This design was run with modified .lib files in place of the original ASAP7 PDK's. Gate delays, capacitances and power were changed (see the excerpt below), so these are not the results of the original ASAP7. The PDK's .lef, .gds and wire RC files are unchanged.

[src/rtl/mem_arbiter_pkg.sv]
// Shared types for the memory arbiter: FSM states, AXI response codes and the
// access-size encodings that the LSU also uses.
package mem_arbiter_pkg;

    typedef enum logic [2:0] {
        IDLE,
        RD_ADDR,
        RD_DATA,
        WR_ADDR,
        WR_RESP,
        RESP
    } state_t;

    localparam logic [1:0] RESP_OKAY   = 2'b00;
    localparam logic [1:0] RESP_SLVERR = 2'b10;

    localparam logic [1:0] SZ_B = 2'd0;
    localparam logic [1:0] SZ_H = 2'd1;
    localparam logic [1:0] SZ_W = 2'd2;

    // AXI size is log2(bytes); LSU size codes already are, so only widen.
    function automatic logic [2:0] axi_size(input logic [1:0] sz);
        return {1'b0, sz};
    endfunction

endpackage

[src/rtl/mem_arbiter_if.sv]
// AXI4-Lite read/write channels between the arbiter (master) and the
// SoC interconnect (slave).
interface mem_arbiter_if #(
    parameter int ADDR_W = 32,
    parameter int DATA_W = 32
);
    logic [ADDR_W-1:0]   araddr;
    logic [2:0]          arsize;
    logic                arvalid;
    logic                arready;
    logic [DATA_W-1:0]   rdata;
    logic [1:0]          rresp;
    logic                rvalid;
    logic                rready;

    logic [ADDR_W-1:0]   awaddr;
    logic [2:0]          awsize;
    logic                awvalid;
    logic                awready;
    logic [DATA_W-1:0]   wdata;
    logic [DATA_W/8-1:0] wstrb;
    logic                wvalid;
    logic                wready;
    logic [1:0]          bresp;
    logic                bvalid;
    logic                bready;

    modport master (
        output araddr, arsize, arvalid, rready,
        output awaddr, awsize, awvalid, wdata, wstrb, wvalid, bready,
        input  arready, rdata, rresp, rvalid,
        input  awready, wready, bresp, bvalid
    );

    modport slave (
        input  araddr, arsize, arvalid, rready,
        input  awaddr, awsize, awvalid, wdata, wstrb, wvalid, bready,
        output arready, rdata, rresp, rvalid,
        output awready, wready, bresp, bvalid
    );
endinterface

[src/rtl/mem_arbiter.sv]
// Merges the IFU and LSU request ports onto one AXI4-Lite master, LSU first.
// Each requester owns one pending slot; a single transaction is in flight.
module mem_arbiter
    import mem_arbiter_pkg::*;
#(
    parameter int ADDR_W  = 32,
    parameter int DATA_W  = 32,
    parameter int TIMEOUT = 0
) (
    input  logic                clock,
    input  logic                reset,
    input  logic                ifu_reqValid,
    input  logic [ADDR_W-1:0]   ifu_addr,
    output logic                ifu_respValid,
    output logic [DATA_W-1:0]   ifu_rdata,
    input  logic                lsu_reqValid,
    input  logic [ADDR_W-1:0]   lsu_addr,
    input  logic [1:0]          lsu_size,
    input  logic                lsu_wen,
    input  logic [DATA_W-1:0]   lsu_wdata,
    input  logic [DATA_W/8-1:0] lsu_wmask,
    output logic                lsu_respValid,
    output logic [DATA_W-1:0]   lsu_rdata,
    output logic                resp_err,
    mem_arbiter_if.master       m
);

    state_t              state, state_next;
    logic                ifu_pend, lsu_pend, owner_lsu;
    logic [ADDR_W-1:0]   ifu_addr_q, lsu_addr_q;
    logic [1:0]          lsu_size_q;
    logic                lsu_wen_q;
    logic [DATA_W-1:0]   lsu_wdata_q;
    logic [DATA_W/8-1:0] lsu_wmask_q;
    logic                aw_done, w_done, err_q;
    logic [31:0]         tmo_cnt;
    logic                busy, progress, tmo_fire, aw_fire, w_fire;
    logic                resp_ifu, resp_lsu;

    assign resp_ifu = (state == RESP) && !owner_lsu;
    assign resp_lsu = (state == RESP) && owner_lsu;
    assign aw_fire  = m.awvalid && m.awready;
    assign w_fire   = m.wvalid && m.wready;
    assign busy     = state inside {RD_ADDR, RD_DATA, WR_ADDR, WR_RESP};
    assign tmo_fire = (TIMEOUT > 0) && busy && !progress && (tmo_cnt == 32'(TIMEOUT - 1));

    // A slot stays pending through service, so repeat pulses are dropped.
    // NOTE: state registers use non-blocking assignment so every flop samples pre-edge values.
    always_ff @(posedge clock or posedge reset) begin
        if (reset) begin
            ifu_pend   <= 1'b0;
            ifu_addr_q <= '0;
        end else if (resp_ifu) begin
            ifu_pend   <= 1'b0;
        end else if (ifu_reqValid && !ifu_pend) begin
            ifu_pend   <= 1'b1;
            ifu_addr_q <= ifu_addr;
        end
    end

    always_ff @(posedge clock or posedge reset) begin
        if (reset) begin
            lsu_pend    <= 1'b0;
            lsu_addr_q  <= '0;
            lsu_size_q  <= SZ_B;
            lsu_wen_q   <= 1'b0;
            lsu_wdata_q <= '0;
            lsu_wmask_q <= '0;
        end else if (resp_lsu) begin
            lsu_pend    <= 1'b0;
        end else if (lsu_reqValid && !lsu_pend) begin
            lsu_pend    <= 1'b1;
            lsu_addr_q  <= lsu_addr;
            lsu_size_q  <= lsu_size;
            lsu_wen_q   <= lsu_wen;
            lsu_wdata_q <= lsu_wdata;
            lsu_wmask_q <= lsu_wmask;
        end
    end

    always_ff @(posedge clock or posedge reset) begin
        if (reset) begin
            owner_lsu <= 1'b0;
            aw_done   <= 1'b0;
            w_done    <= 1'b0;
        end else if (state == IDLE) begin
            owner_lsu <= lsu_pend;
            aw_done   <= 1'b0;
            w_done    <= 1'b0;
        end else begin
            if (aw_fire) aw_done <= 1'b1;
            if (w_fire)  w_done  <= 1'b1;
        end
    end

    // NOTE: every always_comb output gets a default first so no latch is inferred.
    always_comb begin
        progress = 1'b0;
        unique case (state)
            RD_ADDR: progress = m.arready;
            RD_DATA: progress = m.rvalid;
            WR_ADDR: progress = (aw_done || aw_fire) && (w_done || w_fire);
            WR_RESP: progress = m.bvalid;
            default: progress = 1'b0;
        endcase
    end

    always_comb begin
        state_next = state;
        unique case (state)
            IDLE: begin
                if (lsu_pend)      state_next = lsu_wen_q ? WR_ADDR : RD_ADDR;
                else if (ifu_pend) state_next = RD_ADDR;
            end
            RD_ADDR: if (progress) state_next = RD_DATA;
            RD_DATA: if (progress) state_next = RESP;
            WR_ADDR: if (progress) state_next = WR_RESP;
            WR_RESP: if (progress) state_next = RESP;
            RESP:    state_next = IDLE;
            default: state_next = IDLE;
        endcase
        if (tmo_fire) state_next = RESP;
    end

    always_ff @(posedge clock or posedge reset) begin
        if (reset) state <= IDLE;
        else       state <= state_next;
    end

    always_ff @(posedge clock or posedge reset) begin
        if (reset)                    tmo_cnt <= '0;
        else if (state_next != state) tmo_cnt <= '0;
        else if (busy)                tmo_cnt <= tmo_cnt + 32'd1;
    end

    // Response data is written straight into the owner's output register so it holds afterwards.
    always_ff @(posedge clock or posedge reset) begin
        if (reset) begin
            ifu_rdata <= '0;
            lsu_rdata <= '0;
            err_q     <= 1'b0;
        end else if (state == RD_DATA && m.rvalid) begin
            err_q <= (m.rresp != RESP_OKAY);
            if (owner_lsu) lsu_rdata <= m.rdata;
            else           ifu_rdata <= m.rdata;
        end else if (state == WR_RESP && m.bvalid) begin
            err_q <= (m.bresp != RESP_OKAY);
        end else if (tmo_fire) begin
            err_q <= 1'b1;
            if (owner_lsu) lsu_rdata <= '0;
            else           ifu_rdata <= '0;
        end
    end

    assign m.araddr  = owner_lsu ? lsu_addr_q : ifu_addr_q;
    assign m.arsize  = owner_lsu ? axi_size(lsu_size_q) : axi_size(SZ_W);
    assign m.arvalid = (state == RD_ADDR);
    assign m.rready  = (state == RD_DATA);
    assign m.awaddr  = lsu_addr_q;
    assign m.awsize  = axi_size(lsu_size_q);
    assign m.awvalid = (state == WR_ADDR) && !aw_done;
    assign m.wdata   = lsu_wdata_q;
    assign m.wstrb   = lsu_wmask_q;
    assign m.wvalid  = (state == WR_ADDR) && !w_done;
    assign m.bready  = (state == WR_RESP);

    assign ifu_respValid = resp_ifu;
    assign lsu_respValid = resp_lsu;
    assign resp_err      = (state == RESP) && err_q;

endmodule
[src/flat_wrapper.sv]
// flat-port wrapper written by rule: the top's interface ports become plain ports
module mem_arbiter_flat import mem_arbiter_pkg::*;
#(
    parameter int ADDR_W  = 32,
    parameter int DATA_W  = 32,
    parameter int TIMEOUT = 0
)
  (clock, reset, ifu_reqValid, ifu_addr, ifu_respValid, ifu_rdata, lsu_reqValid, lsu_addr, lsu_size, lsu_wen, lsu_wdata, lsu_wmask, lsu_respValid, lsu_rdata, resp_err, m_araddr, m_arsize, m_arvalid, m_rready, m_awaddr, m_awsize, m_awvalid, m_wdata, m_wstrb, m_wvalid, m_bready, m_arready, m_rdata, m_rresp, m_rvalid, m_awready, m_wready, m_bresp, m_bvalid);
  mem_arbiter_if #(.ADDR_W(ADDR_W), .DATA_W(DATA_W)) m_i ();
  input  logic clock;
  input  logic reset;
  input  logic ifu_reqValid;
  input  logic [ADDR_W-1:0] ifu_addr;
  output logic ifu_respValid;
  output logic [DATA_W-1:0] ifu_rdata;
  input  logic lsu_reqValid;
  input  logic [ADDR_W-1:0] lsu_addr;
  input  logic [1:0] lsu_size;
  input  logic lsu_wen;
  input  logic [DATA_W-1:0] lsu_wdata;
  input  logic [DATA_W/8-1:0] lsu_wmask;
  output logic lsu_respValid;
  output logic [DATA_W-1:0] lsu_rdata;
  output logic resp_err;
  output wire logic [$bits(m_i.araddr)-1:0] m_araddr;
  output wire logic [$bits(m_i.arsize)-1:0] m_arsize;
  output wire logic [$bits(m_i.arvalid)-1:0] m_arvalid;
  output wire logic [$bits(m_i.rready)-1:0] m_rready;
  output wire logic [$bits(m_i.awaddr)-1:0] m_awaddr;
  output wire logic [$bits(m_i.awsize)-1:0] m_awsize;
  output wire logic [$bits(m_i.awvalid)-1:0] m_awvalid;
  output wire logic [$bits(m_i.wdata)-1:0] m_wdata;
  output wire logic [$bits(m_i.wstrb)-1:0] m_wstrb;
  output wire logic [$bits(m_i.wvalid)-1:0] m_wvalid;
  output wire logic [$bits(m_i.bready)-1:0] m_bready;
  input wire logic [$bits(m_i.arready)-1:0] m_arready;
  input wire logic [$bits(m_i.rdata)-1:0] m_rdata;
  input wire logic [$bits(m_i.rresp)-1:0] m_rresp;
  input wire logic [$bits(m_i.rvalid)-1:0] m_rvalid;
  input wire logic [$bits(m_i.awready)-1:0] m_awready;
  input wire logic [$bits(m_i.wready)-1:0] m_wready;
  input wire logic [$bits(m_i.bresp)-1:0] m_bresp;
  input wire logic [$bits(m_i.bvalid)-1:0] m_bvalid;
  assign m_araddr = m_i.araddr;
  assign m_arsize = m_i.arsize;
  assign m_arvalid = m_i.arvalid;
  assign m_rready = m_i.rready;
  assign m_awaddr = m_i.awaddr;
  assign m_awsize = m_i.awsize;
  assign m_awvalid = m_i.awvalid;
  assign m_wdata = m_i.wdata;
  assign m_wstrb = m_i.wstrb;
  assign m_wvalid = m_i.wvalid;
  assign m_bready = m_i.bready;
  assign m_i.arready = m_arready;
  assign m_i.rdata = m_rdata;
  assign m_i.rresp = m_rresp;
  assign m_i.rvalid = m_rvalid;
  assign m_i.awready = m_awready;
  assign m_i.wready = m_wready;
  assign m_i.bresp = m_bresp;
  assign m_i.bvalid = m_bvalid;
  mem_arbiter #(.ADDR_W(ADDR_W), .DATA_W(DATA_W), .TIMEOUT(TIMEOUT)) u_core (.clock(clock), .reset(reset), .ifu_reqValid(ifu_reqValid), .ifu_addr(ifu_addr), .ifu_respValid(ifu_respValid), .ifu_rdata(ifu_rdata), .lsu_reqValid(lsu_reqValid), .lsu_addr(lsu_addr), .lsu_size(lsu_size), .lsu_wen(lsu_wen), .lsu_wdata(lsu_wdata), .lsu_wmask(lsu_wmask), .lsu_respValid(lsu_respValid), .lsu_rdata(lsu_rdata), .resp_err(resp_err), .m(m_i));
endmodule
[config.mk]
export PLATFORM = asap7
export DESIGN_NAME = mem_arbiter_flat
export DESIGN_NICKNAME = d
export VERILOG_FILES = /design/src/rtl/mem_arbiter_pkg.sv /design/src/rtl/mem_arbiter_if.sv /design/src/rtl/mem_arbiter.sv /design/src/flat_wrapper.sv
export SDC_FILE = /design/constraint.sdc
export NUM_CORES = 1
export LEC_CHECK = 0
export ABC_CLOCK_PERIOD_IN_PS = 1082
export BC_NLDM_LIB_FILES = /design/modified/asap7sc7p5t_AO_RVT_FF_nldm_211120.lib /design/modified/asap7sc7p5t_INVBUF_RVT_FF_nldm_220122.lib /design/modified/asap7sc7p5t_OA_RVT_FF_nldm_211120.lib /design/modified/asap7sc7p5t_SIMPLE_RVT_FF_nldm_211120.lib /design/modified/asap7sc7p5t_SEQ_RVT_FF_nldm_220123.lib
export BUFFER_PORTS_ARGS = -buffer_cell BUFx2_ASAP7_75t_R
export CAP_MARGIN = 20
export CORE_ASPECT_RATIO = 1.2
export CORE_UTILIZATION = 49
export CORNER = BC
export CTS_BUF_LIST = BUFx4_ASAP7_75t_R BUFx8_ASAP7_75t_R BUFx16f_ASAP7_75t_R
export CTS_CLUSTER_SIZE = 40
export DETAILED_ROUTE_END_ITERATION = 8
export GPL_TIMING_DRIVEN = 0
export PLACE_DENSITY = 0.78
export RECOVER_POWER = 25
export SYNTH_ARGS = -nofsm -noshare
export SYNTH_HDL_FRONTEND = slang
export SYNTH_SLANG_ARGS = --single-unit
export TNS_END_PERCENT = 5
[constraint.sdc]
# times in ps, capacitances in fF
create_clock -name clock -period 1082 [get_ports clock]
set_input_delay 54.1 -clock clock [delete_from_list [all_inputs] [get_ports clock]]
set_output_delay 54.1 -clock clock [all_outputs]
set_load 3 [all_outputs]
[asap7_excerpts/config.mk]
# From asap7/config.mk (excerpt)
# A value set with ?= is a default, which the design's own settings replace.
export DONT_USE_CELLS          = *x1p*_ASAP7* *xp*_ASAP7*
export DONT_USE_CELLS          += SDF* ICG*
export PLACE_DENSITY ?= 0.60
export MIN_ROUTING_LAYER       ?= M2
export MIN_CLK_ROUTING_LAYER   ?= M4
export MAX_ROUTING_LAYER       ?= M7
[asap7_excerpts/tech.lef]
# From asap7/lef/asap7_tech_1x_201209.lef (excerpt)
LAYER M1
  TYPE ROUTING ;
  DIRECTION VERTICAL ;
  PITCH 0.036 ;
  WIDTH 0.018 ;
END M1
LAYER M2
  TYPE ROUTING ;
  DIRECTION HORIZONTAL ;
  WIDTH 0.018 ;
  PITCH 0.045 0.036 ;
END M2
LAYER M3
  TYPE ROUTING ;
  DIRECTION VERTICAL ;
  PITCH 0.036 ;
  WIDTH 0.018 ;
END M3
LAYER M4
  TYPE ROUTING ;
  DIRECTION HORIZONTAL ;
  PITCH 0.048 ;
  WIDTH 0.024 ;
END M4
LAYER M5
  TYPE ROUTING ;
  DIRECTION VERTICAL ;
  PITCH 0.048 ;
  WIDTH 0.024 ;
END M5
LAYER M6
  TYPE ROUTING ;
  DIRECTION HORIZONTAL ;
  PITCH 0.064 ;
  WIDTH 0.032 ;
END M6
LAYER M7
  TYPE ROUTING ;
  DIRECTION VERTICAL ;
  PITCH 0.064 ;
  WIDTH 0.032 ;
  TYPE ROUTING ;
  DIRECTION VERTICAL ;
END M7
# From asap7/lef/asap7sc7p5t_28_R_1x_220121a.lef (excerpt)
SITE asap7sc7p5t
  CLASS CORE ;
  SIZE 0.054 BY 0.270 ;
END asap7sc7p5t
[asap7_excerpts/setRC.tcl]
# From asap7/setRC.tcl (excerpt)
# Resistance in kohm and capacitance in fF, per um of wire. Final timing uses extracted values instead.
set_layer_rc -layer M2 -resistance 4.62311E-02 -capacitance 1.84542E-01
set_layer_rc -layer M3 -resistance 3.63251E-02 -capacitance 1.53955E-01
set_layer_rc -layer M4 -resistance 2.03083E-02 -capacitance 1.89434E-01
set_layer_rc -layer M5 -resistance 1.93005E-02 -capacitance 1.71593E-01
set_layer_rc -layer M6 -resistance 1.18619E-02 -capacitance 1.76146E-01
set_layer_rc -layer M7 -resistance 1.25311E-02 -capacitance 1.47030E-01
set_wire_rc -signal -resistance 3.23151E-02 -capacitance 1.73323E-01
set_wire_rc -clock -resistance 5.13971E-02 -capacitance 1.44549E-01
[asap7_excerpts/modified/cells.lib]
/* modified .lib (not the original values) */
/* An excerpt, not the whole library; the values are the modified ones that the flow read. It holds,
   for a selection of cell families, the type with the most total area after synthesis (run 1). Some
   cells of the worst setup path after layout (run 1) are included. Some of that path's arcs have
   their delay table, with only the index points near the path's slews and loads. The other tables
   are samples, cut to their first index points. All files have the units and conditions of the
   first. Other cells, attributes and tables are omitted. */
/* /design/modified/asap7sc7p5t_AO_RVT_FF_nldm_211120.lib (modified) */
library (asap7sc7p5t_AO_RVT_FF_nldm_211120) {
  delay_model : table_lookup;
  capacitive_load_unit (1,ff);
  leakage_power_unit : "1pW";
  time_unit : "1ps";
  voltage_unit : "1V";
  input_threshold_pct_fall : 50;
  input_threshold_pct_rise : 50;
  nom_voltage : 0.77;
  output_threshold_pct_fall : 50;
  output_threshold_pct_rise : 50;
  slew_lower_threshold_pct_fall : 10;
  slew_lower_threshold_pct_rise : 10;
  slew_upper_threshold_pct_fall : 90;
  slew_upper_threshold_pct_rise : 90;
  lu_table_template (delay_template_7x7_x1) {
    variable_1 : input_net_transition;
    variable_2 : total_output_net_capacitance;
  }
  cell (AO21x1_ASAP7_75t_R) {
    area : 0.08748;
    leakage_power () {
      value : 86.1159;
    }
    pin (Y) {
      direction : output;
      function : "(A1 * A2) + (B)";
      max_capacitance : 46.08;
      timing () {
        related_pin : "A1";
        timing_sense : positive_unate;
        timing_type : combinational;
        cell_rise (delay_template_7x7_x1) {
          index_1 ("5, 10");
          index_2 ("0.72, 1.44, 2.88");
          values ( \
            "18.8274, 22.3007, 28.5218", \
            "20.168, 23.6469, 29.8598" \
          );
        }
      }
    }
    pin (A1) {
      direction : input;
      capacitance : 0.527007;
      rise_capacitance : 0.527007;
      fall_capacitance : 0.519857;
    }
    pin (A2) {
      direction : input;
      capacitance : 0.539047;
      rise_capacitance : 0.539047;
      fall_capacitance : 0.538901;
    }
    pin (B) {
      direction : input;
      capacitance : 0.539294;
      rise_capacitance : 0.532795;
      fall_capacitance : 0.539294;
    }
  }
}
/* /design/modified/asap7sc7p5t_INVBUF_RVT_FF_nldm_220122.lib (modified) */
library (asap7sc7p5t_INVBUF_RVT_FF_nldm_211120) {
  lu_table_template (delay_template_7x7_x1) {
    variable_1 : input_net_transition;
    variable_2 : total_output_net_capacitance;
  }
  cell (BUFx2_ASAP7_75t_R) {
    area : 0.0729;
    leakage_power () {
      value : 69.5829;
    }
    pin (Y) {
      direction : output;
      function : "A";
      max_capacitance : 92.16;
    }
    pin (A) {
      direction : input;
      capacitance : 0.507797;
      rise_capacitance : 0.507797;
      fall_capacitance : 0.507501;
    }
  }
  cell (BUFx4f_ASAP7_75t_R) {
    area : 0.11664;
    pin (Y) {
      direction : output;
      function : "A";
      max_capacitance : 184.32;
      timing () {
        related_pin : "A";
        timing_sense : positive_unate;
        timing_type : combinational;
        cell_fall (delay_template_7x7_x1) {
          index_1 ("20, 40");
          index_2 ("5.76, 11.52, 23.04");
          values ( \
            "33.5145, 39.9449, 51.7315", \
            "41.5215, 48.1442, 60.1793" \
          );
        }
      }
    }
    pin (A) {
      direction : input;
      capacitance : 0.959156;
      rise_capacitance : 0.959156;
      fall_capacitance : 0.958663;
    }
  }
  cell (BUFx6f_ASAP7_75t_R) {
    area : 0.1458;
    pin (Y) {
      direction : output;
      function : "A";
      max_capacitance : 184.32;
      timing () {
        related_pin : "A";
        timing_sense : positive_unate;
        timing_type : combinational;
        cell_fall (delay_template_7x7_x1) {
          index_1 ("10, 20, 40");
          index_2 ("5.76, 11.52");
          values ( \
            "25.473, 30.1665", \
            "30.744, 35.3515", \
            "38.403, 43.2242" \
          );
        }
      }
    }
    pin (A) {
      direction : input;
      capacitance : 1.17318;
      rise_capacitance : 1.17318;
      fall_capacitance : 1.17007;
    }
  }
  cell (INVx1_ASAP7_75t_R) {
    area : 0.04374;
    leakage_power () {
      value : 38.4871;
    }
    pin (Y) {
      direction : output;
      function : "!A";
      max_capacitance : 46.08;
      timing () {
        related_pin : "A";
        timing_sense : negative_unate;
        timing_type : combinational;
        cell_rise (delay_template_7x7_x1) {
          index_1 ("10, 20, 40, 80");
          index_2 ("0.72, 1.44");
          values ( \
            "12.168, 16.1412", \
            "15.9829, 21.2605", \
            "21.312, 28.3106", \
            "28.6449, 38.254" \
          );
        }
      }
    }
    pin (A) {
      direction : input;
      capacitance : 0.827296;
      rise_capacitance : 0.82725;
      fall_capacitance : 0.827296;
    }
  }
  cell (INVx3_ASAP7_75t_R) {
    area : 0.0729;
    pin (Y) {
      direction : output;
      function : "!A";
      max_capacitance : 92.16;
      timing () {
        related_pin : "A";
        timing_sense : negative_unate;
        timing_type : combinational;
        cell_fall (delay_template_7x7_x1) {
          index_1 ("10, 20, 40");
          index_2 ("5.76, 11.52");
          values ( \
            "16.558, 24.7204", \
            "21.2877, 30.7504", \
            "27.3476, 39.9573" \
          );
        }
      }
    }
    pin (A) {
      direction : input;
      capacitance : 2.37093;
      rise_capacitance : 2.36999;
      fall_capacitance : 2.37093;
    }
  }
}
/* /design/modified/asap7sc7p5t_OA_RVT_FF_nldm_211120.lib (modified) */
library (asap7sc7p5t_OA_RVT_FF_nldm_211120) {
  lu_table_template (delay_template_7x7_x1) {
    variable_1 : input_net_transition;
    variable_2 : total_output_net_capacitance;
  }
  power_lut_template (power_template_7x7_x1) {
    variable_1 : input_transition_time;
    variable_2 : total_output_net_capacitance;
  }
  cell (OA21x2_ASAP7_75t_R) {
    area : 0.10206;
    leakage_power () {
      value : 130.232;
    }
    pin (Y) {
      direction : output;
      function : "(A1 * B) + (A2 * B)";
      max_capacitance : 92.16;
      timing () {
        related_pin : "A1";
        timing_sense : positive_unate;
        timing_type : combinational;
        cell_rise (delay_template_7x7_x1) {
          index_1 ("5, 10, 20");
          index_2 ("1.44, 2.88, 5.76");
          values ( \
            "16.8847, 19.6166, 24.2962", \
            "18.4624, 21.195, 25.8709", \
            "21.4873, 24.1917, 28.8581" \
          );
        }
      }
      internal_power () {
        related_pin : "B";
        when : "(!A1 * A2)";
        rise_power (power_template_7x7_x1) {
          index_1 ("5, 10");
          index_2 ("1.44, 2.88");
          values ( \
            "0.271953, 0.284538", \
            "0.264563, 0.276313" \
          );
        }
      }
    }
    pin (A1) {
      direction : input;
      capacitance : 0.674009;
      rise_capacitance : 0.665031;
      fall_capacitance : 0.674009;
    }
    pin (A2) {
      direction : input;
      capacitance : 0.706854;
      rise_capacitance : 0.706854;
      fall_capacitance : 0.706779;
    }
    pin (B) {
      direction : input;
      capacitance : 0.69359;
      rise_capacitance : 0.69359;
      fall_capacitance : 0.685885;
    }
  }
}
/* /design/modified/asap7sc7p5t_SIMPLE_RVT_FF_nldm_211120.lib (modified) */
library (asap7sc7p5t_SIMPLE_RVT_FF_nldm_250407) {
  lu_table_template (delay_template_7x7) {
    variable_1 : input_net_transition;
    variable_2 : total_output_net_capacitance;
  }
  power_lut_template (power_template_7x7) {
    variable_1 : input_transition_time;
    variable_2 : total_output_net_capacitance;
  }
  cell (AND2x2_ASAP7_75t_R) {
    area : 0.08748;
    cell_leakage_power : 74.9394;
    leakage_power () {
      value : 74.9394;
    }
    pin (Y) {
      direction : output;
      function : "(A * B)";
      max_capacitance : 92.16;
      timing () {
        related_pin : "A";
        timing_sense : positive_unate;
        timing_type : combinational;
        cell_rise (delay_template_7x7) {
          index_1 ("5, 10");
          index_2 ("1.44, 2.88, 5.76");
          values ( \
            "22.7227, 26.6135, 33.3252", \
            "24.2394, 28.1265, 34.8293" \
          );
        }
      }
    }
    pin (A) {
      direction : input;
      capacitance : 0.588148;
      rise_capacitance : 0.588148;
      fall_capacitance : 0.576405;
    }
    pin (B) {
      direction : input;
      capacitance : 0.600091;
      rise_capacitance : 0.599185;
      fall_capacitance : 0.600091;
    }
  }
  cell (NAND2x1_ASAP7_75t_R) {
    area : 0.08748;
    cell_leakage_power : 58.4182;
    leakage_power () {
      value : 58.4182;
    }
    pin (Y) {
      direction : output;
      function : "(!A) + (!B)";
      max_capacitance : 46.08;
      timing () {
        related_pin : "A";
        timing_sense : negative_unate;
        timing_type : combinational;
        cell_rise (delay_template_7x7) {
          index_1 ("5, 10");
          index_2 ("0.72, 1.44, 2.88");
          values ( \
            "8.14269, 10.2451, 14.3318", \
            "9.86368, 11.9786, 16.0931" \
          );
        }
      }
      internal_power () {
        related_pin : "B";
        rise_power (power_template_7x7) {
          index_1 ("5, 10");
          index_2 ("0.72, 1.44");
          values ( \
            "0.396258, 0.433238", \
            "0.36141, 0.393495" \
          );
        }
      }
    }
    pin (A) {
      direction : input;
      capacitance : 0.960292;
      rise_capacitance : 0.960292;
      fall_capacitance : 0.930326;
    }
    pin (B) {
      direction : input;
      capacitance : 0.961689;
      rise_capacitance : 0.960257;
      fall_capacitance : 0.961689;
    }
  }
  cell (NOR2x1_ASAP7_75t_R) {
    area : 0.08748;
    cell_leakage_power : 66.057;
    leakage_power () {
      value : 66.057;
    }
    pin (Y) {
      direction : output;
      function : "(!A * !B)";
      max_capacitance : 46.08;
      timing () {
        related_pin : "A";
        timing_sense : negative_unate;
        timing_type : combinational;
        cell_rise (delay_template_7x7) {
          index_1 ("5, 10, 20");
          index_2 ("0.72, 1.44, 2.88");
          values ( \
            "7.00172, 8.95111, 12.7639", \
            "8.25938, 10.271, 14.1028", \
            "9.87965, 12.278, 16.5358" \
          );
        }
      }
    }
    pin (A) {
      direction : input;
      capacitance : 0.969602;
      rise_capacitance : 0.936948;
      fall_capacitance : 0.969602;
    }
    pin (B) {
      direction : input;
      capacitance : 0.982729;
      rise_capacitance : 0.982729;
      fall_capacitance : 0.980985;
    }
  }
  cell (OR3x1_ASAP7_75t_R) {
    area : 0.08748;
    cell_leakage_power : 78.6312;
    leakage_power () {
      value : 78.6312;
    }
    pin (Y) {
      direction : output;
      function : "(A) + (B) + (C)";
      max_capacitance : 46.08;
    }
    pin (A) {
      direction : input;
      capacitance : 0.732138;
      rise_capacitance : 0.732138;
      fall_capacitance : 0.730763;
    }
    pin (B) {
      direction : input;
      capacitance : 0.686769;
      rise_capacitance : 0.673635;
      fall_capacitance : 0.686769;
    }
    pin (C) {
      direction : input;
      capacitance : 0.72382;
      rise_capacitance : 0.709143;
      fall_capacitance : 0.72382;
    }
  }
  cell (OR4x1_ASAP7_75t_R) {
    area : 0.10206;
    pin (Y) {
      direction : output;
      function : "(A) + (B) + (C) + (D)";
      max_capacitance : 46.08;
      timing () {
        related_pin : "D";
        timing_sense : positive_unate;
        timing_type : combinational;
        cell_fall (delay_template_7x7) {
          index_1 ("40, 80, 160");
          index_2 ("1.44, 2.88");
          values ( \
            "49.9808, 57.1829", \
            "55.2423, 62.6242", \
            "64.3181, 72.0552" \
          );
        }
      }
    }
    pin (A) {
      direction : input;
      capacitance : 0.735762;
      rise_capacitance : 0.735762;
      fall_capacitance : 0.734026;
    }
    pin (B) {
      direction : input;
      capacitance : 0.687282;
      rise_capacitance : 0.674401;
      fall_capacitance : 0.687282;
    }
    pin (C) {
      direction : input;
      capacitance : 0.685814;
      rise_capacitance : 0.671626;
      fall_capacitance : 0.685814;
    }
    pin (D) {
      direction : input;
      capacitance : 0.706096;
      rise_capacitance : 0.69067;
      fall_capacitance : 0.706096;
    }
  }
  cell (TIEHIx1_ASAP7_75t_R) {
    area : 0.04374;
    cell_leakage_power : 0.743768;
    leakage_power () {
      value : 0.743768;
    }
    pin (H) {
      direction : output;
      function : "1";
    }
  }
}
/* /design/modified/asap7sc7p5t_SEQ_RVT_FF_nldm_220123.lib (modified) */
library (asap7sc7p5t_SEQ_RVT_FF_nldm_220123) {
  lu_table_template (delay_template_7x7) {
    variable_1 : input_net_transition;
    variable_2 : total_output_net_capacitance;
  }
  power_lut_template (passive_power_template_7x1) {
    variable_1 : input_transition_time;
  }
  cell (DFFASRHQNx1_ASAP7_75t_R) {
    area : 0.37908;
    leakage_power () {
      value : 289.82;
    }
    pin (QN) {
      direction : output;
      function : "IQN";
      max_capacitance : 46.08;
      timing () {
        related_pin : "CLK";
        timing_sense : non_unate;
        timing_type : rising_edge;
        cell_rise (delay_template_7x7) {
          index_1 ("20, 40");
          index_2 ("2.88, 5.76");
          values ( \
            "51.0465, 60.8223", \
            "55.0141, 64.7892" \
          );
        }
      }
    }
    pin (CLK) {
      direction : input;
      capacitance : 0.623908;
      rise_capacitance : 0.623908;
      fall_capacitance : 0.623668;
      internal_power () {
        when : "(!D * !RESETN * !SETN * !QN)";
        rise_power (passive_power_template_7x1) {
          index_1 ("5, 10");
          values ( \
            "0.41478, 0.408778" \
          );
        }
      }
    }
    pin (D) {
      direction : input;
      capacitance : 0.773052;
      rise_capacitance : 0.773052;
      fall_capacitance : 0.769434;
    }
    pin (RESETN) {
      direction : input;
      capacitance : 0.995607;
      rise_capacitance : 0.995607;
      fall_capacitance : 0.992376;
    }
    pin (SETN) {
      direction : input;
      capacitance : 1.44393;
      rise_capacitance : 1.44102;
      fall_capacitance : 1.44393;
    }
    ff (IQN,IQNN) {
      clear : "!SETN";
      clocked_on : "CLK";
      next_state : "!D";
      preset : "!RESETN";
    }
  }
}
(results with the modified .lib)
* After elaboration in Yosys (flattened, before gate mapping)
Cells that the tools add are included.
Widths: inputs -> output; s select.
** Word-level totals
- Bits in registers :: 176
- Bits of input ports :: 148
** Operators by class
- Bitwise gates (word level) :: 3
- Mux-type cells :: 24
- Equality and inequality tests :: 9
- Reductions and logical operators :: 33
** Operators by type and width (count)
- $mux 32 :: 5
- $mux 3 :: 5
- $reduce_bool 2->1 :: 7
- $logic_and 1x1->1 :: 12
- $pmux 3 s4 :: 1
- $mux 1 :: 10
- $reduce_and 2->1 :: 4
- $eq 3x2->1 const B :: 2
- $eq 3x3->1 const B :: 2
- $ne 2x1->1 const B :: 3
- $logic_not 1->1 :: 5
- $mux 2 :: 2
- $pmux 1 s4 :: 1
- $reduce_and 4->1 :: 1
- $eq 3x1->1 const B :: 1
- $logic_not 3->1 :: 1
- $ne 3x1->1 const B :: 1
- $not 1->1 :: 3
- $logic_or 1x1->1 :: 2
- $reduce_or 2->1 :: 1

* Longest topological paths before layout
Gate-level depths: netlist (run 1).
- Depth after elaboration :: 8
- Mapped depth :: 7
- Gate-level depth less buffers :: 4

* Least setup slack after synthesis (run 1)
OpenSTA, ideal clock, no wires.
- Path type :: flip-flop to output port
- From :: register u_core.state[1]
- To :: output lsu_respValid
- Path buffers :: 2
- Cell stages (with the launch flop) :: 6
- Arrival :: 219.0 ps
- Path slack :: 808.9 ps
- Cells stage by stage :: DFFASRHQNx1 > INVx3 > OR4x1 > BUFx6f > BUFx4f > INVx1
** On the way
- Longest elaborated chain between the ends :: 2
** RTL lines
- from (decl) :: RTL line mem_arbiter.sv:28 : state_t state, state_next;
- from (signal assigned) :: RTL line mem_arbiter.sv:127 : else state <= state_next;
- $eq 3x3->1 :: RTL line mem_arbiter.sv:41 : assign resp_lsu = (state == RESP) && owner_lsu;
- $logic_and 1x1->1 :: RTL line mem_arbiter.sv:41
- to (decl) :: RTL line flat_wrapper.sv:22 : output logic lsu_respValid;
Every way passes these cells.

* Worst setup path in the final report (run 1)
Ends and elaborated chain as after synthesis.

* Use of the excerpt's cells after synthesis (run 1)
** Cells by type
- DFFASRHQNx1 :: count 176, area 66.718 sq um
- OA21x2 :: count 205, area 20.922 sq um
- NAND2x1 :: count 102, area 8.923 sq um
- INVx1 :: count 179, area 7.829 sq um
- AO21x1 :: count 75, area 6.561 sq um
- OR3x1 :: count 34, area 2.974 sq um
- BUFx2 :: count 26, area 1.895 sq um
- BUFx6f :: count 11, area 1.604 sq um
- AND2x2 :: count 5, area 0.437 sq um
- OR4x1 :: count 4, area 0.408 sq um
- NOR2x1 :: count 4, area 0.350 sq um
- BUFx4f :: count 1, area 0.117 sq um
- INVx3 :: count 1, area 0.073 sq um
- TIEHIx1 :: count 1, area 0.044 sq um
- other types (15) :: count 45, area 5.570 sq um
- total :: count 869, area 124.426 sq um

* Cell delays on the worst setup path of the routed design (run 1)
Extracted parasitics: loads include the wires, and delays are computed at the effective capacitance, not at the whole load.
** Launch
- Path type :: flip-flop to output port
- Launch clock arrival :: 131.7 ps
** Arc by arc
- DFFASRHQNx1 :: pins CLK to QN, edge in and out rise to rise, wire delay to the input 0.0 ps, input slew 22.6 ps, fanout 3, load capacitance 3.99 fF, arc delay 55.2 ps
- INVx3 :: pins A to Y, edge in and out rise to fall, wire delay to the input 0.3 ps, input slew 35.2 ps, fanout 8, load capacitance 7.65 fF, arc delay 29.0 ps
- OR4x1 :: pins D to Y, edge in and out fall to fall, wire delay to the input 0.8 ps, input slew 40.3 ps, fanout 2, load capacitance 2.54 fF, arc delay 55.3 ps
- BUFx6f :: pins A to Y, edge in and out fall to fall, wire delay to the input 0.4 ps, input slew 30.2 ps, fanout 10, load capacitance 9.54 fF, arc delay 36.9 ps
- BUFx4f :: pins A to Y, edge in and out fall to fall, wire delay to the input 1.0 ps, input slew 22.6 ps, fanout 10, load capacitance 7.62 fF, arc delay 36.2 ps
- INVx1 :: pins A to Y, edge in and out fall to rise, wire delay to the input 0.5 ps, input slew 23.5 ps, fanout 1, load capacitance 0.74 fF, arc delay 17.1 ps
- BUFx2 :: pins A to Y, edge in and out rise to rise, wire delay to the input 0.1 ps, input slew 19.7 ps, fanout 1, load capacitance 3.75 fF, arc delay 34.8 ps
** End of the path
- Arrival :: 399.5 ps
- Data required time :: 1027.9 ps
- Path slack :: 628.4 ps

(results with the modified .lib)
==> reports/results.txt, run 1 <==
The clock period minus final worst setup slack is 454 ps. The worst setup path is of the register to output port kind. The total power divided by cell area works out to 10300 mW/mm^2. The number of clock sinks seen by CTS is 176. The tools report the setup TNS after final layout as 0 ps. In the post-synthesis netlist, the biggest area contributors are DFFASRHQNx1_ASAP7_75t_R 54%, OA21x2_ASAP7_75t_R 17%, NAND2x1_ASAP7_75t_R 7.2%.

For the count of endpoints failing hold in the final timing report, the log shows 0. The type of the worst min-delay path is input pin to register. The die is 16.5 um wide. Setup repair after global routing left no endpoint under its margin. In the routed layout, each cell is associated on average with a via count of 6.23. The number of clock buffers inserted by TritonCTS is 17, and the average cell area after synthesis is 0.143 sq um. The core area is 250 sq um, and the arrival time at the worst endpoint is 400 ps.

The run gives 1971 as the count of nets after finishing. The run gives 27 as the maximum number of pins on one net before global-route repair. After detailed routing, the M3 layer carries 2090 um of wire.

After synthesis the netlist holds a flip-flop and latch count of 176. The remaining global-route overflow is 0. After detailed placement, the total cell area comes to 162 sq um. Across the VDD grid, the largest voltage drop is 0.00336 V. The number of antenna diodes in the final layout is 0. From bottom edge to top edge, the die measures 19.5 um.

Static timing analysis puts the maximum clock frequency at 2.20 GHz. The final number of max-transition violations is 0, and the routed length on M2 is 1160 um. Across the routed clock network, the largest skew measured is 6.83 ps. The logs give 2440 um for the sum of net half-perimeters after detailed placement and 3990 um for the final wirelength. The clock transition time at the flip-flop clock pins of the worst setup and hold paths was 24 ps; the count of routing violations after the opening detailed-route iteration was 148. The sum of M4 wire segment lengths after detailed routing came out at 572 um. The number of maximum-capacitance constraint violations is 0. The first global-routing pass estimated 5740 um of wire.

Across all layers, the routed design uses 12242 vias. Area of the die: 322 sq um. Along the worst path, the maximum fanout reaches 10. At the worst endpoint, the required time is 1028 ps.

Of all cell types, the one taking the most synthesized area is DFFASRHQNx1_ASAP7_75t_R. The worst path uses 41.9% of the clock period. By count the netlist is led by 205 x OA21x2_ASAP7_75t_R, 179 x INVx1_ASAP7_75t_R, 176 x DFFASRHQNx1_ASAP7_75t_R.

Dividing the detail-routed wire length by the instance count gives 2.03 um. In this run the remaining antenna-violating nets after routing total 0. The tools report the number of different library cells in the post-synthesis netlist as 29. For the worst-skew pair, the clock arrives at the later sink with an insertion delay of 132 ps. The cell area after synthesis came out at 124 sq um. The post-route cell area came out at 198 sq um. Headroom to the max-slew limit came out at 21.2%. Number of rows in the core area: 64. For the gate count after technology mapping, the log shows 869. The logs give 0 for the count of instances resized after the clock tree is built and 2.04 mW for the overall power.

The number of warnings issued by yosys is 1. Port buffering added 323 buffers. The top cell type by area accounts for 53.6% of the synthesized area. Among all flip-flop cells after synthesis, the most frequent one is DFFASRHQNx1_ASAP7_75t_R. The post-route netlist has 58.1% of its cells at a drive strength greater than 1. Global routing consumed, over all layers together, 13.9% of the routing resources. TritonCTS built the clock tree.

The maximum number of buffers from clock root to sink is 2. The area growth from synthesis to layout is 59.3%. The via count of the first global-routing pass is 11038.

For the pin with the worst max-slew slack, the measured transition is 252 ps. The logs give 108 nW for the static leakage and 53.6% for the share of the yosys chip area belonging to registers. STA classifies the critical path endpoint as an output port. The flow ran to the end, and the final reports show no timing, DRC or antenna violations. Initial standard-cell utilization of the core: 49.8%.

Before antenna repair, the detailed router went through 4 iterations. In the post-synthesis netlist, the cell with the most instances is OA21x2_ASAP7_75t_R. After clock tree synthesis, the flow added hold-fix buffers numbering 308. Top-level I/O count: 326. The category of the worst setup path launch point is a register. For this run, asynchronously set or reset flops after synthesis account for 100%.

The logs give 0.574 for the placer congestion estimate and 0 for the number of setup violations in the final report. The tree is rooted in a BUFx4_ASAP7_75t_R. The number of buffers inserted to repair setup after CTS was 0; the count of H-tree levels built during CTS was 4. After detailed routing, the number of remaining DRC violations is 0.
power by group:
part,internal (mW),switching [mW],leakage (nW)
Clock,0.231,0.124,5.30
Sequential,0.529,0.0762,32.5
Combinational,0.655,0.426,70.3
Total,1.42,0.626,108
layer usage:
| layer | vias up | part of all wire [%] | track usage [%] |
|---|---|---|---|
| M7 | - | 0 | 0 |
| M6 | 0 | 0 | 0 |
| M3 | 1193 | 52 | 28.8 |
| M5 | 0 | 4.4 | 4.62 |
| M2 | 6397 | 29 | 28.2 |
| M1 | 4459 | - | - |
| M4 | 193 | 14 | 6.26 |
flip-flops by register name, summed over array words and instances (netlist names), 2 cells and up:
name               flops
u_core.ifu_addr_q     32
u_core.ifu_rdata      32
u_core.lsu_rdata      32
u_core.lsu_size_q      2
u_core.m.awaddr       32
u_core.m.wdata        32
u_core.m.wstrb         4
u_core.state           3
stage by stage:
step                      utilization [%]  setup WS, ps  hold slack [ps]  std cells
after floorplan                         -           256             45.1       1045
after global placement               63.7          81.1             46.7       1496
after detailed placement             64.7           770             47.1       1503
after CTS                            76.3           626            -57.8       1843
after global routing                 79.2           614           -0.332       1964
final                                79.2           628             4.92       1964
cell type report:
type / count / area [sq um]
flip-flops and latches: 176 / 66.7
repair buffers: 759 / 55.6
fillers: 1022 / 51.9
multi-input cells: 450 / 43.1
inverters: 182 / 8.02
tie cells: 178 / 7.79
plain buffers: 59 / 6.50
clock buffers: 18 / 5.34
well taps: 128 / 3.73
clock inverters: 14 / 1.39
path summary, 6_finish.rpt:
path	from	endpoint	slack [ps]	cells past startpoint
worst max-delay path	u_core.state[1]	lsu_respValid	628	6
worst min-delay path	lsu_wdata[12]	u_core.m.wdata[12]	5	5
worst max register to register	u_core.state[1]	u_core.m.awaddr[19]	776	6
worst min register to register	u_core.w_done	u_core.w_done	48	1
max in group asynchronous	reset	u_core.m.awaddr[17]	683	7
min in group asynchronous	reset	u_core.lsu_rdata[6]	43	4
logic make-up (layout without fill, tap and decap cells):
group	after synthesis	in the layout	synth area share, %
AO/OA/AOI/OAI	291	291	23.3
buffers and inverters	241	1032	11.7
flip-flops	176	176	53.6
AND/OR/NAND/NOR	159	159	11.3
other	2	178	0.0703
critical path, cell delays in order (launching register included):
cell                     delay (ps)
DFFASRHQNx1_ASAP7_75t_R          55
INVx3_ASAP7_75t_R                29
OR4x1_ASAP7_75t_R                55
BUFx6f_ASAP7_75t_R               37
BUFx4f_ASAP7_75t_R               36
INVx1_ASAP7_75t_R                17
BUFx2_ASAP7_75t_R                35
placed cells by master, fill, tap and decap left out, drive strengths merged:
cell	count
BUF	836
OA21	205
AOI211	2
AND3	5
TIEHI	176
INV	195
OR5	2
AND2	5
OR3	34
OA211	1
AOI21	3
AO22	2
AND4	1
AOI22	1
DFFASRHQN	176
TIELO	2
OR4	4
CKINVDC	1
NAND2	103
NOR2	4
OR2	1
AO21	75
OAI22	2
Note: power is estimated with default switching activity, not from simulation.
==> run 2, diff against run 1 <==
- ABC_CLOCK_PERIOD_IN_PS: 1082 -> 375
- CORE_UTILIZATION: 49 -> 47
- clock period: 1082 -> 375 ps (I/O delays scaled with it)
(results with the modified .lib)
==> reports/results.txt, run 2 (synthesized netlist as in run 1, its figures left out) <==
The flow ran to the end, but the final reports show violations. The final reports fail on negative hold slack, max-slew violations. The relative slew slack was -41.5% (was 21.2%); the final setup skew was 7.04 ps (was 6.83 ps). The actual slew at the worst max-slew pin is 453 ps (was 252 ps), and the clock period minus final worst setup slack is 364 ps.

The run gives 47.9% (was 49.8%) as the initial standard-cell utilization of the core. The run gives 216 sq um (was 198 sq um) as the post-route cell area. The root buffer cell is BUFx4_ASAP7_75t_R (unchanged). The height of the die works out to 19.8 um (was 19.5 um). The tools report the area taken by multi-input logic gates as 43.1 sq um (unchanged). The logs give 2216 (was 1971) for the count of nets after finishing and 14009 (was 12242) for the routed via count. The tools report the placer congestion estimate as 0.580 (was 0.574). Number of rows in the core area: 65 (was 64). The maximum vdd drop came out at 0.00903 V (was 0.00336 V).

Most common library cell in the layout ignoring fill and taps: BUFx2_ASAP7_75t_R (unchanged). Clock network latency to the later pin of the worst-skew pair: 132 ps (about the same). The tools report the reg-to-reg startpoint as u_core.state[2] (was u_core.state[1]).

Die outline width: 16.9 um (was 16.5 um). The count of cells along the worst register-to-register path is 8 (was 6), and the number of stages on the worst hold path is 4 (was 5). The critical path class is register to output port (unchanged).

The global-route usage over all layers is 12.8% (was 13.9%). The maximum single-stage delay on the critical path was 55 ps (about the same). Number of I/O port buffers: 323 (unchanged). Post-place instance area: 160 sq um (was 162 sq um).

The count of routing violations after the opening detailed-route iteration was 255 (was 148). The tools report the count of H-tree levels built during CTS as 4 (unchanged). The category of the worst setup path launch point was a register (unchanged).

The tools report the number of antenna repair diodes as 0 (unchanged). The tools report the top-level I/O count as 326 (unchanged). Setup repair after global routing left no endpoint under its margin.

The run gives 334 sq um (was 322 sq um) as the area of the die. Detailed-router iteration count before antenna repair: 4 (unchanged). The arrival time at the worst endpoint is 345 ps (was 400 ps), and the overall power is 6.17 mW (was 2.04 mW). The remaining global-route overflow was 0 (unchanged); the share of cells above drive strength 1 was 63.0% (was 58.1%). Most frequent cells in the layout: 1020 x BUFx2_ASAP7_75t_R, 205 x OA21x2_ASAP7_75t_R, 178 x INVx1_ASAP7_75t_R (was 784 x BUFx2_ASAP7_75t_R, 205 x OA21x2_ASAP7_75t_R, 179 x INVx1_ASAP7_75t_R). The routed length per instance was 2.20 um (was 2.03 um); the final number of max-transition violations was 151 (was 0). The via count of the first global-routing pass is 10970 (was 11038). The wire length of the first global-routing pass was 5500 um (was 5740 um); the static leakage was 119 nW (was 108 nW).

The largest fanout on the critical path was 17 (was 10). TritonCTS built the clock tree. The run gives 2.75 GHz as the peak clock frequency supported by timing. List of cells traversed by the critical path: INVx2 -> AND4x1 -> BUFx4f -> BUFx3 (was INVx3 -> OR4x1 -> BUFx6f -> BUFx4f -> INVx1 -> BUFx2). The sum of net half-perimeters after detailed placement is 2390 um (was 2440 um), and the period utilization is 97.1%. Total power divided by cell area: 28600 mW/mm^2 (was 10300 mW/mm^2). Capturing element type of the critical path: an output port (unchanged).

The run gives 2 (unchanged) as the maximum number of buffers from clock root to sink. The startpoint of the lowest-slack hold path was m_bresp[0] (was lsu_wdata[12]). The worst path required time was 356 ps (was 1028 ps); the maximum number of pins on one net before global-route repair was 67 (was 27). The clock transition time at the flip-flop clock pins of the worst setup and hold paths came out at 24 ps (about the same). The logs give 260 sq um (was 250 sq um) for the core area and 888 (was 1022) for the filler cell count.

The run gives 4860 um (was 3990 um) as the final wirelength. The tools report the DRC violation count after routing as 0 (unchanged). The logs give 0 (unchanged) for the number of maximum-capacitance constraint violations and 66.7 sq um (unchanged) for the area used by sequential logic in the layout. The type of the worst min-delay path is input pin to register (unchanged). Number of clock buffers inserted by TritonCTS: 17 (unchanged). The slowest stage cell on the critical path was DFFASRHQNx1_ASAP7_75t_R (was OR4x1_ASAP7_75t_R).

Launch point of the worst path: u_core.state[2] (was u_core.state[1]). Count of endpoints failing hold in the final timing report: 19 (was 0). For the worst hold margin, the log shows -32.9 ps (was 4.92 ps). The via count normalized by instance count is 6.34 (was 6.23). The number of clock sinks seen by CTS was 176 (unchanged). The number of setup violations in the final report was 0 (unchanged); the number of nets still failing antenna checks after routing was 0 (unchanged).

The layout-stage area growth over the synthesis result is 73.6% (was 59.3%).
## run 2: cell types whose count changed in the layout (fill, tap and decap cells not counted), sizes merged
cell,previous run,this run
CKINVDC,1,0
BUF,836,1084
INV,195,193
## run 2: routing by layer
layer / vias up / track usage (%) / wire [um] / share of wire (%)
M7: - / 0 / 0 / 0
M6: 0 / 0 / 0 / 0
M2: 7235 / 26.6 / 1290 / 27
M3: 1595 / 26.5 / 2590 / 53
M4: 230 / 5.62 / 727 / 15
M1: 4949 / - / - / -
M5: 0 / 4.03 / 250 / 5.1
## run 2: path summary, 6_finish.rpt
kind                            slack, ps                    end
worst max-delay path                   11          ifu_respValid
worst min-delay path                  -33           u_core.err_q
worst max register to register         44  u_core.ifu_addr_q[10]
worst min register to register         48          u_core.w_done
max in group asynchronous             168   u_core.ifu_rdata[26]
min in group asynchronous              81    u_core.lsu_rdata[3]
## run 2: through the flow
| step | TNS (ps) | util (%) | worst slack (ps) | hold WS [ps] | instances |
|---|---|---|---|---|---|
| 2_1_floorplan | 0 | - | 104 | 24.4 | 1045 |
| 3_3_place_gp | 0 | 61.4 | 5.50 | 44.5 | 1498 |
| 5_1_grt | 0 | 83.2 | 0.920 | -36.9 | 2211 |
| 4_1_cts | -410 | 72.9 | -23.4 | -92.9 | 1839 |
| 3_5_place_dp | 0 | 61.7 | 102 | 44.6 | 1500 |
| 6_report | 0 | 83.2 | 10.8 | -32.9 | 2211 |
## run 2: timing repair
action,in CTS,in global routing
setup endpoints to repair,35,35
hold endpoints to repair,223,197
setup buffers,1,4
pin swaps,0,1
hold buffers,307,370
gates resized for setup,10,6
## run 2: worst max-delay path, delay by kind of cell, from the launching register on
family        cells  cell delay (ps)
buf+inv           3              111
simple gates      1               42
flops             1               55
## run 2: area by class of cell
class	instances	area share, %
Timing Repair Buffer	1007	34.0
Clock buffer	21	2.61
Tap cell	130	1.75
Sequential cell	176	30.9
Tie cell	178	3.60
Multi-Input combinational cell	450	19.9
Clock inverter	11	0.391
Inverter	182	3.76
Buffer	56	3.02
## run 2: where the power goes
group	switching [mW]	internal [mW]	total, mW
Sequential	0.236	1.53	1.77
Combinational	1.31	2.06	3.37
Clock	0.346	0.686	1.03
==> run 3, diff against run 2 <==
- ABC_CLOCK_PERIOD_IN_PS: 375 -> 329
- CORE_ASPECT_RATIO: 1.2 -> 1.5
- clock period: 375 -> 329 ps (I/O delays scaled with it)
(results with the modified .lib)
==> reports/results.txt, run 3 (synthesized netlist as in run 1, its figures left out) <==
The run finished, with violations left. Violations in the final reports: max-slew violations, negative setup slack (was negative hold slack, max-slew violations). List of cells traversed by the critical path: BUFx6f -> OR4x1 -> INVx1 -> BUFx3 (was INVx2 -> AND4x1 -> BUFx4f -> BUFx3). The number of buffer and inverter stages on the critical path works out to 3 (unchanged). The number of nets still failing antenna checks after routing came out at 0 (unchanged). For the number of maximum-capacitance constraint violations, the log shows 0 (unchanged).

The post-route cell area is 221 sq um (was 216 sq um), and the sum of net half-perimeters after detailed placement is 2430 um (was 2390 um). The area of the die is 335 sq um (was 334 sq um), and the clock transition time at the flip-flop clock pins of the worst setup and hold paths is 23 ps (was 24 ps). The logs give -34.6% (was -41.5%) for the relative slew slack and 13.7% (was 12.8%) for the global-route usage over all layers. The tools report the capturing element type of the critical path as an output port (unchanged).

The wire length of the first global-routing pass came out at 5770 um (was 5500 um). The detailed-router iteration count before antenna repair was 4 (unchanged). The clock network latency to the later pin of the worst-skew pair is 136 ps (was 132 ps). The remaining global-route overflow was 0 (unchanged); the top-level I/O count was 326 (unchanged).

The routed via count is 14321 (was 14009). For the final wirelength, the log shows 5010 um (was 4860 um). The die outline width was 15.3 um (was 16.9 um); the count of nets after finishing was 2243 (was 2216). The routed length per instance was 2.22 um (was 2.20 um). The count of cells along the worst register-to-register path came out at 8 (unchanged).

The worst-case setup slack after placement is 57.3 ps (was 102 ps), and the number of antenna repair diodes is 0 (unchanged). The run gives 176 (unchanged) as the number of clock sinks seen by CTS. The number of clock buffers inserted by TritonCTS was 17 (unchanged); the count of routing violations after the opening detailed-route iteration was 285 (was 255).

The end point of the critical path is resp_err (was ifu_respValid). The most common library cell in the layout ignoring fill and taps is BUFx2_ASAP7_75t_R (unchanged). The share of total power in sequential cells was 29.7% (was 28.7%).

Number of setup violations in the final report: 38 (was 0). The maximum number of pins on one net before global-route repair was 63 (was 67). The number of I/O port buffers came out at 323 (unchanged). The combinational cell fraction of total power is 53.4% (was 54.6%).

The tools report the category of the worst setup path launch point as a register (unchanged). Root buffer cell: BUFx4_ASAP7_75t_R (unchanged). Most frequent cells in the layout: 1011 x BUFx2_ASAP7_75t_R, 205 x OA21x2_ASAP7_75t_R, 177 x INVx1_ASAP7_75t_R (was 1020 x BUFx2_ASAP7_75t_R, 205 x OA21x2_ASAP7_75t_R, 178 x INVx1_ASAP7_75t_R). The worst setup slack after layout is -12.3 ps (was 10.8 ps), and the number of rows in the core area is 73 (was 65). The run gives 0.592 (was 0.580) as the placer congestion estimate. The critical register-to-register path endpoint was u_core.m.awaddr[1] (was u_core.ifu_addr_q[10]). The reg-to-reg startpoint was u_core.state[1] (was u_core.state[2]).

The slowest stage cell on the critical path was DFFASRHQNx1_ASAP7_75t_R (unchanged). The clock period minus final worst setup slack works out to 341 ps. The logs give 2.12 mW (was 1.89 mW) for the net load switching power and 2 (unchanged) for the maximum number of buffers from clock root to sink. For the count of H-tree levels built during CTS, the log shows 4 (unchanged). The logs give 11105 (was 10970) for the via count of the first global-routing pass and 2.93 GHz for the peak clock frequency supported by timing.

The internal reg-to-reg setup slack was 3 ps (was 44 ps); the count of endpoints failing hold in the final timing report was 0 (was 19). For the initial standard-cell utilization of the core, the log shows 47.7% (was 47.9%). The run gives 2650 um (was 2590 um) as the sum of M3 wire segment lengths after detailed routing.

The launch point of the worst path was u_core.state[0] (was u_core.state[2]). Post-place instance area: 161 sq um (was 160 sq um). Arrival time at the worst endpoint: 325 ps (was 345 ps). The layout-stage area growth over the synthesis result is 77.7% (was 73.6%), and the sum of M4 wire segment lengths after detailed routing is 706 um (was 727 um). Static leakage: 121 nW (was 119 nW). The type of the worst min-delay path is input pin to register (unchanged). For the number of cells in the finished layout apart from fillers, the log shows 2253 (was 2211).

The via count normalized by instance count came out at 6.36 (was 6.34). The core area was 261 sq um (was 260 sq um); the worst path required time was 313 ps (was 356 ps). Actual slew at the worst max-slew pin: 431 ps (was 453 ps). Total power divided by cell area: 30900 mW/mm^2 (was 28600 mW/mm^2). The placed cell count was 1517 (was 1500). TritonCTS built the clock tree. The clock share of power came out at 16.9% (was 16.7%). The run gives 808 (was 888) as the filler cell count. The largest fanout on the critical path is 10 (was 17). The critical path class was register to output port (unchanged). The run gives 8.98 ps (was 7.04 ps) as the final setup skew.

The switching part of the total is 31.0% (was 30.7%), and the cell-internal power is 4.70 mW (was 4.28 mW). The number of logic stages on the critical path including buffering was 4 (unchanged); the maximum single-stage delay on the critical path was 55 ps (about the same). The height of the die is 21.9 um (was 19.8 um), and the routed length on M2 is 1330 um (was 1290 um).

The dominant delay contributor by cell family on the critical path was buffers and inverters (unchanged). The tools report the maximum vdd drop as 0.00978 V (was 0.00903 V). The share of cells above drive strength 1 came out at 63.6% (was 63.0%).

Setup repair after global routing could not meet its margin everywhere. The final number of max-transition violations came out at 111 (was 151). Dividing the final minimum period by the clock period gives 104%.

The run gives 0 (unchanged) as the DRC violation count after routing.
-- run 3: cell count changes in the layout (fill, tap and decap cells not counted), moves of 3 or more --
cell / before / now
BUFx2_ASAP7_75t_R: 1020 / 1011
AND2x2_ASAP7_75t_R: 5 / 2
INVx3_ASAP7_75t_R: 3 / 6
BUFx4f_ASAP7_75t_R: 2 / 9
BUFx6f_ASAP7_75t_R: 14 / 39
AND2x4_ASAP7_75t_R: 0 / 3
-- run 3: how the worst min path moves through the flow --
stage               cells after the start  slack [ps]                   to         start
global route                            7           2      u_core.ifu_pend  ifu_reqValid
floorplan                               1          22      u_core.lsu_pend  lsu_reqValid
detailed placement                      2          42    u_core.m.wstrb[2]  lsu_wmask[2]
CTS                                     2         -95  u_core.lsu_rdata[1]    m_rdata[1]
finish                                  7           7      u_core.ifu_pend  ifu_reqValid
global placement                        2          42    u_core.m.wstrb[2]  lsu_wmask[2]
-- run 3: metal layers --
layer | GRT usage [%] | part of all wire (%)
M2 | 26.8 | 26
M3 | 29.3 | 53
M4 | 5.80 | 14
M5 | 5.16 | 6.5
M6 | 0 | 0
M7 | 0 | 0
-- run 3: cell type report --
type	count	area (sq um)	share of cell area (%)
multi-input combinational	450	43.4	19.6
tap	146	4.26	1.93
tie	178	7.79	3.52
buffer	56	7.07	3.20
timing repair buffer	1034	77.5	35.0
inverter	182	8.09	3.66
sequential	176	66.7	30.2
clock inverter	12	0.860	0.389
clock buffer	19	5.44	2.46
-- run 3: power by group through the flow --
stage	Clock [mW]	Sequential, mW	Combinational (mW)
6_report	1.15	2.02	3.65
2_1_floorplan	0	2.00	2.18
4_1_cts	1.15	1.98	3.33
5_1_grt	1.19	2.04	3.73
3_3_place_gp	0	2.03	2.95
3_5_place_dp	0	2.01	2.98
-- run 3: tightest hold or removal path: cells and delay by family --
kind / cells / cell delay, ps
buf+inv: 6 / 127
compound gates: 1 / 11
-- run 3: timing repair --
item / 4_1_cts / 5_1_grt
setup buffers: 16 / 2
hold buffers: 314 / 376
pin swaps: 2 / 1
setup endpoints to repair: 39 / 101
endpoints found under the hold margin: 351 / 291
gates resized for setup: 90 / 20
-- run 3: metrics by stage --
step	hold WS [ps]	power [mW]	util, %	setup TNS [ps]
3_3_place_gp	42.2	4.98	61.3	-5245
4_1_cts	-95.2	6.46	74.3	-369
5_1_grt	2.24	6.95	84.8	-737
6_report	7.26	6.82	84.8	-210
3_5_place_dp	42.3	4.99	61.7	0
2_1_floorplan	22.1	4.18	-	0
